--- src/rtl/store_lane_packer.sv ---
// Store-side lane packer: replicates sb/sh/sw data across byte lanes, builds byte
// enables, and queues packed stores for data memory; misaligned stores raise an error pulse.
module store_lane_packer #(
    parameter int DEPTH  = 2,
    parameter int ADDR_W = 32
) (
    input  logic                     clk,
    input  logic                     reset,
    input  logic                     flush,
    input  logic                     in_valid,
    output logic                     in_ready,
    input  logic [1:0]               in_mode,
    input  logic [ADDR_W-1:0]        in_addr,
    input  logic [31:0]              in_data,
    output logic                     out_valid,
    input  logic                     out_ready,
    output logic [ADDR_W-1:0]        out_addr,
    output logic [31:0]              out_data,
    output logic [3:0]               out_be,
    output logic                     err_valid,
    output logic [ADDR_W-1:0]        err_addr,
    output logic [$clog2(DEPTH):0]   count
);

    localparam int PTR_W = $clog2(DEPTH);
    localparam int CNT_W = PTR_W + 1;

    logic [ADDR_W-1:0] addr_q [DEPTH];
    logic [31:0]       data_q [DEPTH];
    logic [3:0]        be_q   [DEPTH];
    logic [PTR_W-1:0]  wr_ptr_q, rd_ptr_q;
    logic [CNT_W-1:0]  count_q, count_d;
    logic              err_valid_q;
    logic [ADDR_W-1:0] err_addr_q;

    logic        legal, accept, push, pop;
    logic [31:0] pack_data;
    logic [3:0]  pack_be;

    always_comb begin
        legal     = 1'b0;
        pack_data = in_data;
        pack_be   = 4'b1111;
        case (in_mode)
            2'b01: begin
                legal     = 1'b1;
                pack_data = {4{in_data[7:0]}};
                pack_be   = 4'b0001 << in_addr[1:0];
            end
            2'b10: begin
                legal     = ~in_addr[0];
                pack_data = {2{in_data[15:0]}};
                pack_be   = in_addr[1] ? 4'b1100 : 4'b0011;
            end
            2'b11: legal = (in_addr[1:0] == 2'b00);
            default: legal = 1'b0;
        endcase
    end

    assign in_ready  = (count_q != CNT_W'(DEPTH));
    assign out_valid = (count_q != '0);
    assign accept    = in_valid & in_ready;
    // Flush drops the push and pop of its cycle, but illegal stores still report.
    assign push      = accept & legal & ~flush;
    assign pop       = out_valid & out_ready & ~flush;

    always_comb begin
        count_d = count_q;
        if (flush)
            count_d = '0;
        else if (push && !pop)
            count_d = count_q + CNT_W'(1);
        else if (pop && !push)
            count_d = count_q - CNT_W'(1);
    end

    always_ff @(posedge clk or negedge reset) begin
        if (!reset) begin
            wr_ptr_q    <= '0;
            rd_ptr_q    <= '0;
            count_q     <= '0;
            err_valid_q <= 1'b0;
            err_addr_q  <= '0;
            for (int i = 0; i < DEPTH; i++) begin
                addr_q[i] <= '0;
                data_q[i] <= '0;
                be_q[i]   <= '0;
            end
        end else begin
            count_q     <= count_d;
            err_valid_q <= accept & ~legal;
            if (accept && !legal)
                err_addr_q <= in_addr;
            if (flush) begin
                wr_ptr_q <= '0;
                rd_ptr_q <= '0;
            end else begin
                if (push) begin
                    addr_q[wr_ptr_q] <= {in_addr[ADDR_W-1:2], 2'b00};
                    data_q[wr_ptr_q] <= pack_data;
                    be_q[wr_ptr_q]   <= pack_be;
                    wr_ptr_q         <= wr_ptr_q + PTR_W'(1);
                end
                if (pop)
                    rd_ptr_q <= rd_ptr_q + PTR_W'(1);
            end
        end
    end

    // Head fields read as zero while the buffer is empty.
    assign out_addr  = out_valid ? addr_q[rd_ptr_q] : '0;
    assign out_data  = out_valid ? data_q[rd_ptr_q] : '0;
    assign out_be    = out_valid ? be_q[rd_ptr_q]   : '0;
    assign err_valid = err_valid_q;
    assign err_addr  = err_addr_q;
    assign count     = count_q;

endmodule
--- config.mk ---
export PLATFORM = ihp-sg13g2
export DESIGN_NAME = store_lane_packer
export DESIGN_NICKNAME = d
export VERILOG_FILES = /design/src/rtl/store_lane_packer.sv
export SDC_FILE = /design/constraint.sdc
export NUM_CORES = 1
export LEC_CHECK = 0
export ABC_CLOCK_PERIOD_IN_PS = 1300
export BUFFER_PORTS_ARGS = -buffer_cell sg13g2_buf_2
export CORE_MARGIN = 17
export CORE_UTILIZATION = 50
export DETAILED_ROUTE_END_ITERATION = 7
export MAX_ROUTING_LAYER = Metal4
export PLACE_DENSITY = 0.74
export SLEW_MARGIN = 0
export SYNTH_ARGS = -nofsm -noshare
export SYNTH_HDL_FRONTEND = slang
export SYNTH_SLANG_ARGS = --single-unit
export TNS_END_PERCENT = 20
--- constraint.sdc ---
create_clock -name clk -period 1.3 [get_ports clk]
set_input_delay 0.065 -clock clk [delete_from_list [all_inputs] [get_ports clk]]
set_output_delay 0.065 -clock clk [all_outputs]
set_load 0.005 [all_outputs]
==> results_dict.tcl, run 1 <==
set metrics [dict create \
    status "finished, violations left" \
    violations "fanout limit" \
    h-tree-depth 5 \
    period_needed_ns 1.25 \
    dr.pass1.iters 4 \
    clkTransAtPathRegs_ns 0.03 \
    setup.worst_path.end_class "output port" \
    antenna_found_initial 0 \
    cp.arrival_ns 1.18 \
    wl_per_cell_um 31.2 \
    cts_tree "done" \
    seq_area_frac_synth_pct 56.7 \
    num_antenna_cells 0 \
    numCtsBuffers 49 \
    slew_violations 0 \
    mostFrequentLayoutCells "209 x buf_2, 185 x mux2_1, 168 x dfrbpq_1" \
    viasPerCell 6.09 \
    power.leakage_nw 735 \
    syn_area_sq_um 14600 \
    startpoint "rd_ptr_q" \
    period_share_pct 96.1 \
    seq_power_share_pct 55.1 \
    fillers 1256 \
    io_buffers 173 \
    min_from "in_valid" \
    rows 44 \
    die_w_um 205 \
    hold_viol 0 \
    globalplace.congestion 0.686 \
    overflow 0 \
    area_growth_syn_to_layout_pct 33.2 \
    cts_buffer_depth 3 \
    grt_use_total_pct 14.1 \
    grt_pass1_wl_um 49100 \
    ir_worst_vdd_mv 10.2 \
    ios 176 \
    timing_worst_slew_pin_value_ns 0.235 \
    yosysTopAreaCellShare_pct 56.7 \
    drt_iter0_markers 284 \
    rsz0062_at_grt "yes" \
    ys_types 22 \
    netSwitchingPower_w 0.00302 \
    grt_start_max_net_pins 17 \
    nets 1101 \
    regToRegStartpoint "count[1]" \
    synth_largest_area_cell "dfrbpq_1" \
    synth-main-ff-cell "dfrbpq_1" \
    wirelength_um 32300 \
    fmax_mhz 800 \
    cap_violations 0 \
    dpl-instance-area_sq_um 16700 \
    critPathLaunchType "register" \
    crit_path_cell_trace "buf_8, buf_4, buf_8, nand2b_1, a21oi_1, buf_2" \
    start_util_pct 51.5 \
    fin_skew_ns 0.00738 \
    synthTopCellsByArea "dfrbpq_1 57%, mux2_1 23%, nand2b_1 5.0%" \
    core_sq_um 28300 \
    relSlewSlack_pct 90.6 \
    clock_sinks 169 \
    n_tap_cell 0 \
    dpl.cell_count 925 \
    instances_no_fill 1037 \
    hpwl_um 24500 \
    required_ns 1.24 \
    postLayoutCoreUtil_pct 68.7 \
    slowest_delay_ns 0.24 \
    avgSynthCellArea_sq_um 21.1 \
    die_y_um 205 \
    ys_ff_latch 169 \
    power_density_nw_per_um2 861 \
    yosysWarningCount 1 \
    slowest_stage "dfrbpq_2" \
    cpMostUsedCell "buf_8" \
    ant_nets 0 \
    swShare_pct 18.0 \
    layout-drive-gt1-share_pct 30.1 \
    crit_type "reg -> out" \
    die-area_sq_um 42000 \
    root_buffer "buf_8" \
    clockPowerShare_pct 32.1 \
    clkLatencyLatePin_ns 0.37 \
    first_global_vias 6842 \
    drc 0 \
    min_path_type "in -> reg" \
    syn_inst 691 \
    final_area_sq_um 19500 \
    finalSetupViolations 0 \
    internal_power_w 0.0137 \
    vias 6316 \
    layout_commonest_cell "buf_2" \
    path_max_fanout 8 \
    drv_fanout 1 \
    p_comb_share_pct 12.8 \
]
-- routing by layer --
| metal | up-vias | wire (um) | GRT usage [%] |
|---|---|---|---|
| Metal5 | - | 0 | - |
| Metal4 | 0 | 861 | 0.423 |
| Metal3 | 114 | 14000 | 16.0 |
| Metal2 | 3011 | 17400 | 25.4 |
| Metal1 | 3191 | - | - |
-- through the flow --
stage / setup WS (ns) / setup TNS, ns / power (W) / hold slack, ns
finish: 0.0504 / 0 / 0.0168 / 0.0182
global route: -0.0395 / -0.197 / 0.0173 / 0.00326
CTS: -0.0179 / -0.0242 / 0.0167 / 0.0000119
detailed placement: 0.0188 / 0 / 0.0112 / 0.239
global placement: 0.0876 / 0 / 0.0111 / 0.233
floorplan: 0.154 / 0 / 0.0103 / 0.162
-- critical path, delay by kind of cell (launching register included) --
kind	cells	cell delay [ns]
AOI/OAI and AO/OA	1	0.10
and+or+nand+nor	1	0.08
DFF	1	0.24
buffers and inverters	4	0.40
-- final cells by class --
class | instances | area [sq um] | area share [%]
clock buffers | 49 | 1500 | 7.73
inverters | 5 | 27.2 | 0.140
flip-flops and latches | 169 | 8280 | 42.6
repair buffers | 341 | 3720 | 19.1
tie cells | 2 | 14.5 | 0.0746
multi-input cells | 462 | 5860 | 30.1
clock inverters | 9 | 49.0 | 0.252
-- registers in the layout (all words and copies together), names as in the netlist --
register	cells
count	2
be_q	8
err_addr	32
addr_q	60
data_q	64
rd_ptr_q	1
err_valid	1
wr_ptr_q	1
-- synthesized netlist by cell type (all sizes together), types with 2 or more instances --
library cell,number
mux2,185
dfrbpq,169
a21oi,80
nand2b,80
nand2,73
buf,54
o21ai,16
nor2,15
inv,5
nor2b,5
xnor2,2
-- timing repair --
action / in CTS / in global routing
setup buffers: 0 / 8
resized for setup: 23 / 51
endpoints found under the setup margin: 61 / 137
hold endpoints to repair: 117 / 0
hold buffers: 46 / 0
pin swaps: 1 / 3
-- worst paths after layout --
path,slack [ns],endpoint,cells after the start
worst max-delay path,0.05,out_addr[5],6
worst max register to register,0.07,addr_q[22],7
worst min-delay path,0.02,wr_ptr_q,5
worst min register to register,0.30,be_q[4],2
max in group asynchronous,0.81,err_addr[14],3
min in group asynchronous,0.04,err_addr[1],2
-- cell families (layout without fill, tap and decap cells) --
logic type,after synthesis,count (layout),synth area share (%)
muxes,185,185,23.0
and+or+nand+nor,178,178,10.1
DFF,169,169,56.7
AOI/OAI and AO/OA,97,97,6.07
buffers and inverters,59,404,3.88
xor gates and xnor gates,2,2,0.199
other,1,2,0.0497
-- power by group through the flow --
stage | clock (W) | sequential [W] | combinational [W]
final | 0.00537 | 0.00924 | 0.00215
after global routing | 0.00564 | 0.00934 | 0.00234
after CTS | 0.00540 | 0.00923 | 0.00206
after detailed placement | 0 | 0.00928 | 0.00195
after global placement | 0 | 0.00923 | 0.00188
after floorplan | 0 | 0.00912 | 0.00121
No activity file was read; power rests on OpenSTA's default activity.
==> run 2: changes to the inputs <==
Settings changed: HOLD_SLACK_MARGIN from default to 0.08.
==> run 2 against run 1 <==
  * The flow still finishes with violations (fanout limit)
  * Clock power about the same
  * Combinational power about the same
  * Cell area up 1.0%
  * Final cell count up 1.4%
  * Die area unchanged
  * First-iteration DRC count up 13%
  * Critical path depth up 3
  * Sequential share of layout area down 0.44 points
==> results_dict.tcl, run 2 (synthesis gave the netlist of run 1 again) <==
set metrics [dict create \
    grt_pass1_wl_um 49300 \
    cts_tree "done" \
    grt_use_total_pct 14.2 \
    r2r_setup_slack_ns 0.07 \
    slew_violations 0 \
    wl_per_cell_um 30.5 \
    h-tree-depth 5 \
    power.leakage_nw 729 \
    rows 44 \
    cp.arrival_ns 1.54 \
    drt_iter0_markers 321 \
    area_growth_syn_to_layout_pct 34.6 \
    die_y_um 205 \
    regMostFlops "data_q" \
    fin_skew_ns 0.00563 \
    ios 176 \
    min_path_type "in -> reg" \
    clkLatencyLatePin_ns 0.37 \
    dr.pass1.iters 4 \
    rsz0062_at_grt "yes" \
    clkTransAtPathRegs_ns 0.03 \
    die_w_um 205 \
    grt_start_max_net_pins 17 \
    fmax_mhz 772 \
    timing_worst_slew_pin_value_ns 0.231 \
    drc 0 \
    wirelength_um 32100 \
    core_sq_um 28300 \
    n_tap_cell 0 \
    num_antenna_cells 0 \
    layout_commonest_cell "buf_2" \
    cap_violations 0 \
    first_global_vias 6926 \
    finalSetupViolations 0 \
    startpoint "in_addr[1]" \
    setup.worst_path.end_class "register" \
    hold_path_end "data_q[24]" \
    layout-drive-gt1-share_pct 28.9 \
    rr_endpoint "count[0]" \
    drv_fanout 1 \
    die-area_sq_um 42000 \
    required_ns 1.55 \
    power_density_nw_per_um2 852 \
    min_from "in_data[24]" \
    hold_viol 0 \
    regToRegStartpoint "count[0]" \
    root_buffer "buf_8" \
    fin_tns_setup_ns 0 \
    overflow 0 \
    ir_worst_vdd_mv 10.2 \
    violations "fanout limit" \
    numCtsBuffers 49 \
    clock_sinks 169 \
    vias 6271 \
    start_util_pct 51.5 \
    mostFrequentLayoutCells "208 x buf_2, 185 x mux2_1, 168 x dfrbpq_1" \
    status "finished, violations left" \
    hpwl_um 24500 \
    relSlewSlack_pct 90.8 \
    ant_nets 0 \
    nets 1116 \
    hold_depth 5 \
    period_needed_ns 1.29 \
    viasPerCell 5.96 \
    path_max_fanout 5 \
    globalplace.congestion 0.686 \
    holdWs_ns 0.103 \
    crit_type "in -> reg" \
    cts_buffer_depth 3 \
    period_share_pct 99.6 \
    largest_reg_flops 64 \
    critPathLaunchType "input pin" \
    io_buffers 173 \
    antenna_found_initial 0 \
    reg2reg_depth 7 \
]
-- run 2: cell types whose count changed in the layout (fill, tap and decap cells not counted), sizes merged --
cell	change
buf	-2
dlygate4sd3	+17
-- run 2: worst max path at each step --
stage	to	slack (ns)	depth (start not counted)
finish	count[1]	0.005	9
CTS	out_addr[24]	-0.02	6
global route	out_data[11]	-0.05	6
floorplan	data_q[38]	0.15	7
global placement	err_addr[1]	0.09	8
detailed placement	err_addr[1]	0.02	8
-- run 2: stage by stage --
step / std cells / utilization (%) / power [W] / area (sq um) / setup slack (ns)
final: 1052 / 69.4 / 0.0168 / 19700 / 0.00506
after global routing: 1052 / 69.4 / 0.0173 / 19700 / -0.0537
after CTS: 1046 / 68.4 / 0.0167 / 19400 / -0.0179
after detailed placement: 925 / 59.0 / 0.0112 / 16700 / 0.0188
after global placement: 925 / 59.0 / 0.0111 / 16700 / 0.0876
after floorplan: 692 / - / 0.0103 / 14600 / 0.154
-- run 2: power by group --
group          total (W)  switching, W  internal [W]
logic            0.00215      0.000833       0.00132
registers        0.00924      0.000472       0.00876
clock network    0.00536       0.00169       0.00367
total             0.0168       0.00300        0.0138
-- run 2: layout make-up --
cell class                 count  area, sq um
clock inverter                 9         49.0
clock buffer                  49         1500
tie                            2         14.5
timing repair buffer         356         3960
fill                        1232         8680
inverter                       5         27.2
sequential                   169         8280
multi-input combinational    462         5830
-- run 2: critical path, cell delays in order --
cell           delay [ns]
dlygate4sd3_1        0.36
buf_2                0.09
a21oi_1              0.09
a21oi_2              0.12
buf_2                0.13
nand2b_1             0.12
o21ai_1              0.11
a21oi_1              0.07
dlygate4sd3_1        0.38
-- run 2: what timing repair did --
item                                    in CTS  in global routing
pin swaps                                    1                  2
setup buffers                                0                  6
hold endpoints to repair                   156                  0
endpoints found under the setup margin      61                140
gates resized for setup                     23                 41
hold buffers                                63                  0
-- run 2: metal layers --
layer	routed length [um]	up-vias	GRT usage, %	share of wire [%]
Metal5	0	-	-	0
Metal4	861	0	0.613	2.7
Metal3	14000	102	16.0	44
Metal2	17200	2956	25.4	54
Metal1	-	3213	-	-
==> run 3: changes to the inputs <==
Settings changed: CELL_PAD_IN_SITES_DETAIL_PLACEMENT from default to 1, CELL_PAD_IN_SITES_GLOBAL_PLACEMENT from default to 1, CORE_UTILIZATION 50 to 46, PLACE_DENSITY 0.74 to 0.82.
==> run 3 against run 2 <==
  * The flow still finishes with violations (fanout limit)
  * First-iteration DRC count is 19% higher
  * Sequential power is 0.5% higher
  * Hold slack improved by 0.0052 ns
  * Highest routed layer unchanged
  * Clock-buffer cell count unchanged
  * Wire length is 21% higher
  * Largest power group unchanged
  * Cell area rose by 0.41%
  * Combinational power grew 7%
==> results_dict.tcl, run 3 (synthesis gave the netlist of run 1 again) <==
set metrics [dict create \
    final_area_sq_um 19700 \
    dpl.cell_count 921 \
    antenna_found_initial 0 \
    ir_worst_vdd_mv 9.17 \
    largest_reg_flops 64 \
    grt_pass1_wl_um 56700 \
    slew_violations 0 \
    numCtsBuffers 49 \
    drv_fanout 1 \
    root_buffer "buf_8" \
    layout.area.seq_sq_um 8280 \
    hold_viol 0 \
    io_buffers 173 \
    ant_nets 0 \
    grt_start_max_net_pins 17 \
    required_ns 1.24 \
    instances_no_fill 1044 \
    violations "fanout limit" \
    vias 6618 \
    fillers 1790 \
    hpwl_um 26800 \
    regMostFlops "data_q" \
    cp.arrival_ns 1.22 \
    wl_per_cell_um 37.3 \
    critPathLaunchType "register" \
    fin_tns_setup_ns 0 \
    fin_skew_ns 0.00948 \
    start_util_pct 47.3 \
    setup_ws_ns 0.0142 \
    path_max_fanout 8 \
    power.leakage_nw 771 \
    dpl-instance-area_sq_um 16600 \
    drc 0 \
    drt_iter0_markers 381 \
    die-area_sq_um 45000 \
    multi_input_area_sq_um 5940 \
    dr.pass1.iters 5 \
    min_path_type "in -> async" \
    num_antenna_cells 0 \
    cts_buffer_depth 3 \
    status "finished, violations left" \
    rows 46 \
    n_tap_cell 0 \
    ios 176 \
    dp_slack_ns -0.0692 \
    viasPerCell 6.34 \
    timing_worst_slew_pin_value_ns 0.569 \
    setup.worst_path.end_class "output port" \
    clkTransAtPathRegs_ns 0.03 \
    period_share_pct 98.9 \
    layout_commonest_cell "buf_2" \
    h-tree-depth 5 \
    crit_type "reg -> out" \
    grt_use_total_pct 15.4 \
    globalplace.congestion 0.649 \
    rsz0062_at_grt "yes" \
    die_w_um 212 \
    first_global_vias 7227 \
    clock_sinks 169 \
    cap_violations 0 \
    area_growth_syn_to_layout_pct 35.2 \
    postLayoutCoreUtil_pct 63.9 \
    clkLatencyLatePin_ns 0.37 \
    fmax_mhz 778 \
    core_sq_um 30900 \
    cts_tree "done" \
    relSlewSlack_pct 77.3 \
    nets 1108 \
    finalSetupViolations 0 \
    die_y_um 212 \
    wirelength_um 38900 \
    layout-drive-gt1-share_pct 30.6 \
    overflow 0 \
    power_density_nw_per_um2 864 \
    mostFrequentLayoutCells "193 x buf_2, 185 x mux2_1, 167 x dfrbpq_1" \
    period_needed_ns 1.29 \
]
==> run 3: cell types whose count changed in the layout (fill, tap and decap cells not counted), moves of 3 or more <==
| cell | previous run | this run |
|---|---|---|
| buf_4 | 7 | 17 |
| nand2b_2 | 0 | 3 |
| a21oi_2 | 13 | 29 |
| buf_2 | 208 | 193 |
| a21oi_1 | 67 | 51 |
| buf_8 | 56 | 53 |
| nand2b_1 | 80 | 77 |
==> run 3: per-layer routing <==
metal	vias to the layer above	wire, um	GRT usage [%]
Metal5	-	0	-
Metal4	0	1070	0.157
Metal3	148	15500	15.9
Metal2	3264	22400	30.0
Metal1	3206	-	-
==> run 3: layout make-up <==
| cell class | count | area share, % |
|---|---|---|
| Clock buffer | 49 | 7.62 |
| Clock inverter | 9 | 0.248 |
| Sequential cell | 169 | 42.0 |
| Timing Repair Buffer | 348 | 19.9 |
| Inverter | 5 | 0.138 |
| Tie cell | 2 | 0.0735 |
| Multi-Input combinational cell | 462 | 30.1 |
==> run 3: final timing paths <==
check,from,slack [ns],to,cells after the start
setup / recovery,rd_ptr_q,0.01,out_data[28],4
hold / removal,reset,0.11,addr_q[20],2
setup reg to reg,count[0],0.02,be_q[1],8
hold reg to reg,be_q[5],0.30,be_q[5],2
max in group asynchronous,reset,0.77,data_q[44],3
min in group clk,in_data[25],0.12,data_q[25],5
==> run 3: stage by stage <==
step / hold WS [ns] / total power, W
2_1_floorplan: 0.162 / 0.0103
3_3_place_gp: 0.238 / 0.0111
3_5_place_dp: 0.239 / 0.0113
4_1_cts: 0.0913 / 0.0169
5_1_grt: 0.102 / 0.0176
6_report: 0.108 / 0.0171
==> run 3: report_power, final <==
group	switching [W]	total (W)	internal, W
Sequential	0.000531	0.00929	0.00876
Combinational	0.000975	0.00231	0.00133
Clock	0.00179	0.00546	0.00367
==> run 3: critical path, stage by stage (launching register included) <==
cell	delay, ns
dfrbpq_2	0.22
buf_1	0.15
nand2b_1	0.14
a21oi_1	0.20
buf_2	0.14
==> run 3: timing repair <==
item	in CTS	in global routing
pin swaps	0	16
hold endpoints to repair	149	0
hold buffers	62	0
resized for setup	35	70
endpoints found under the setup margin	57	174
setup buffers	0	3
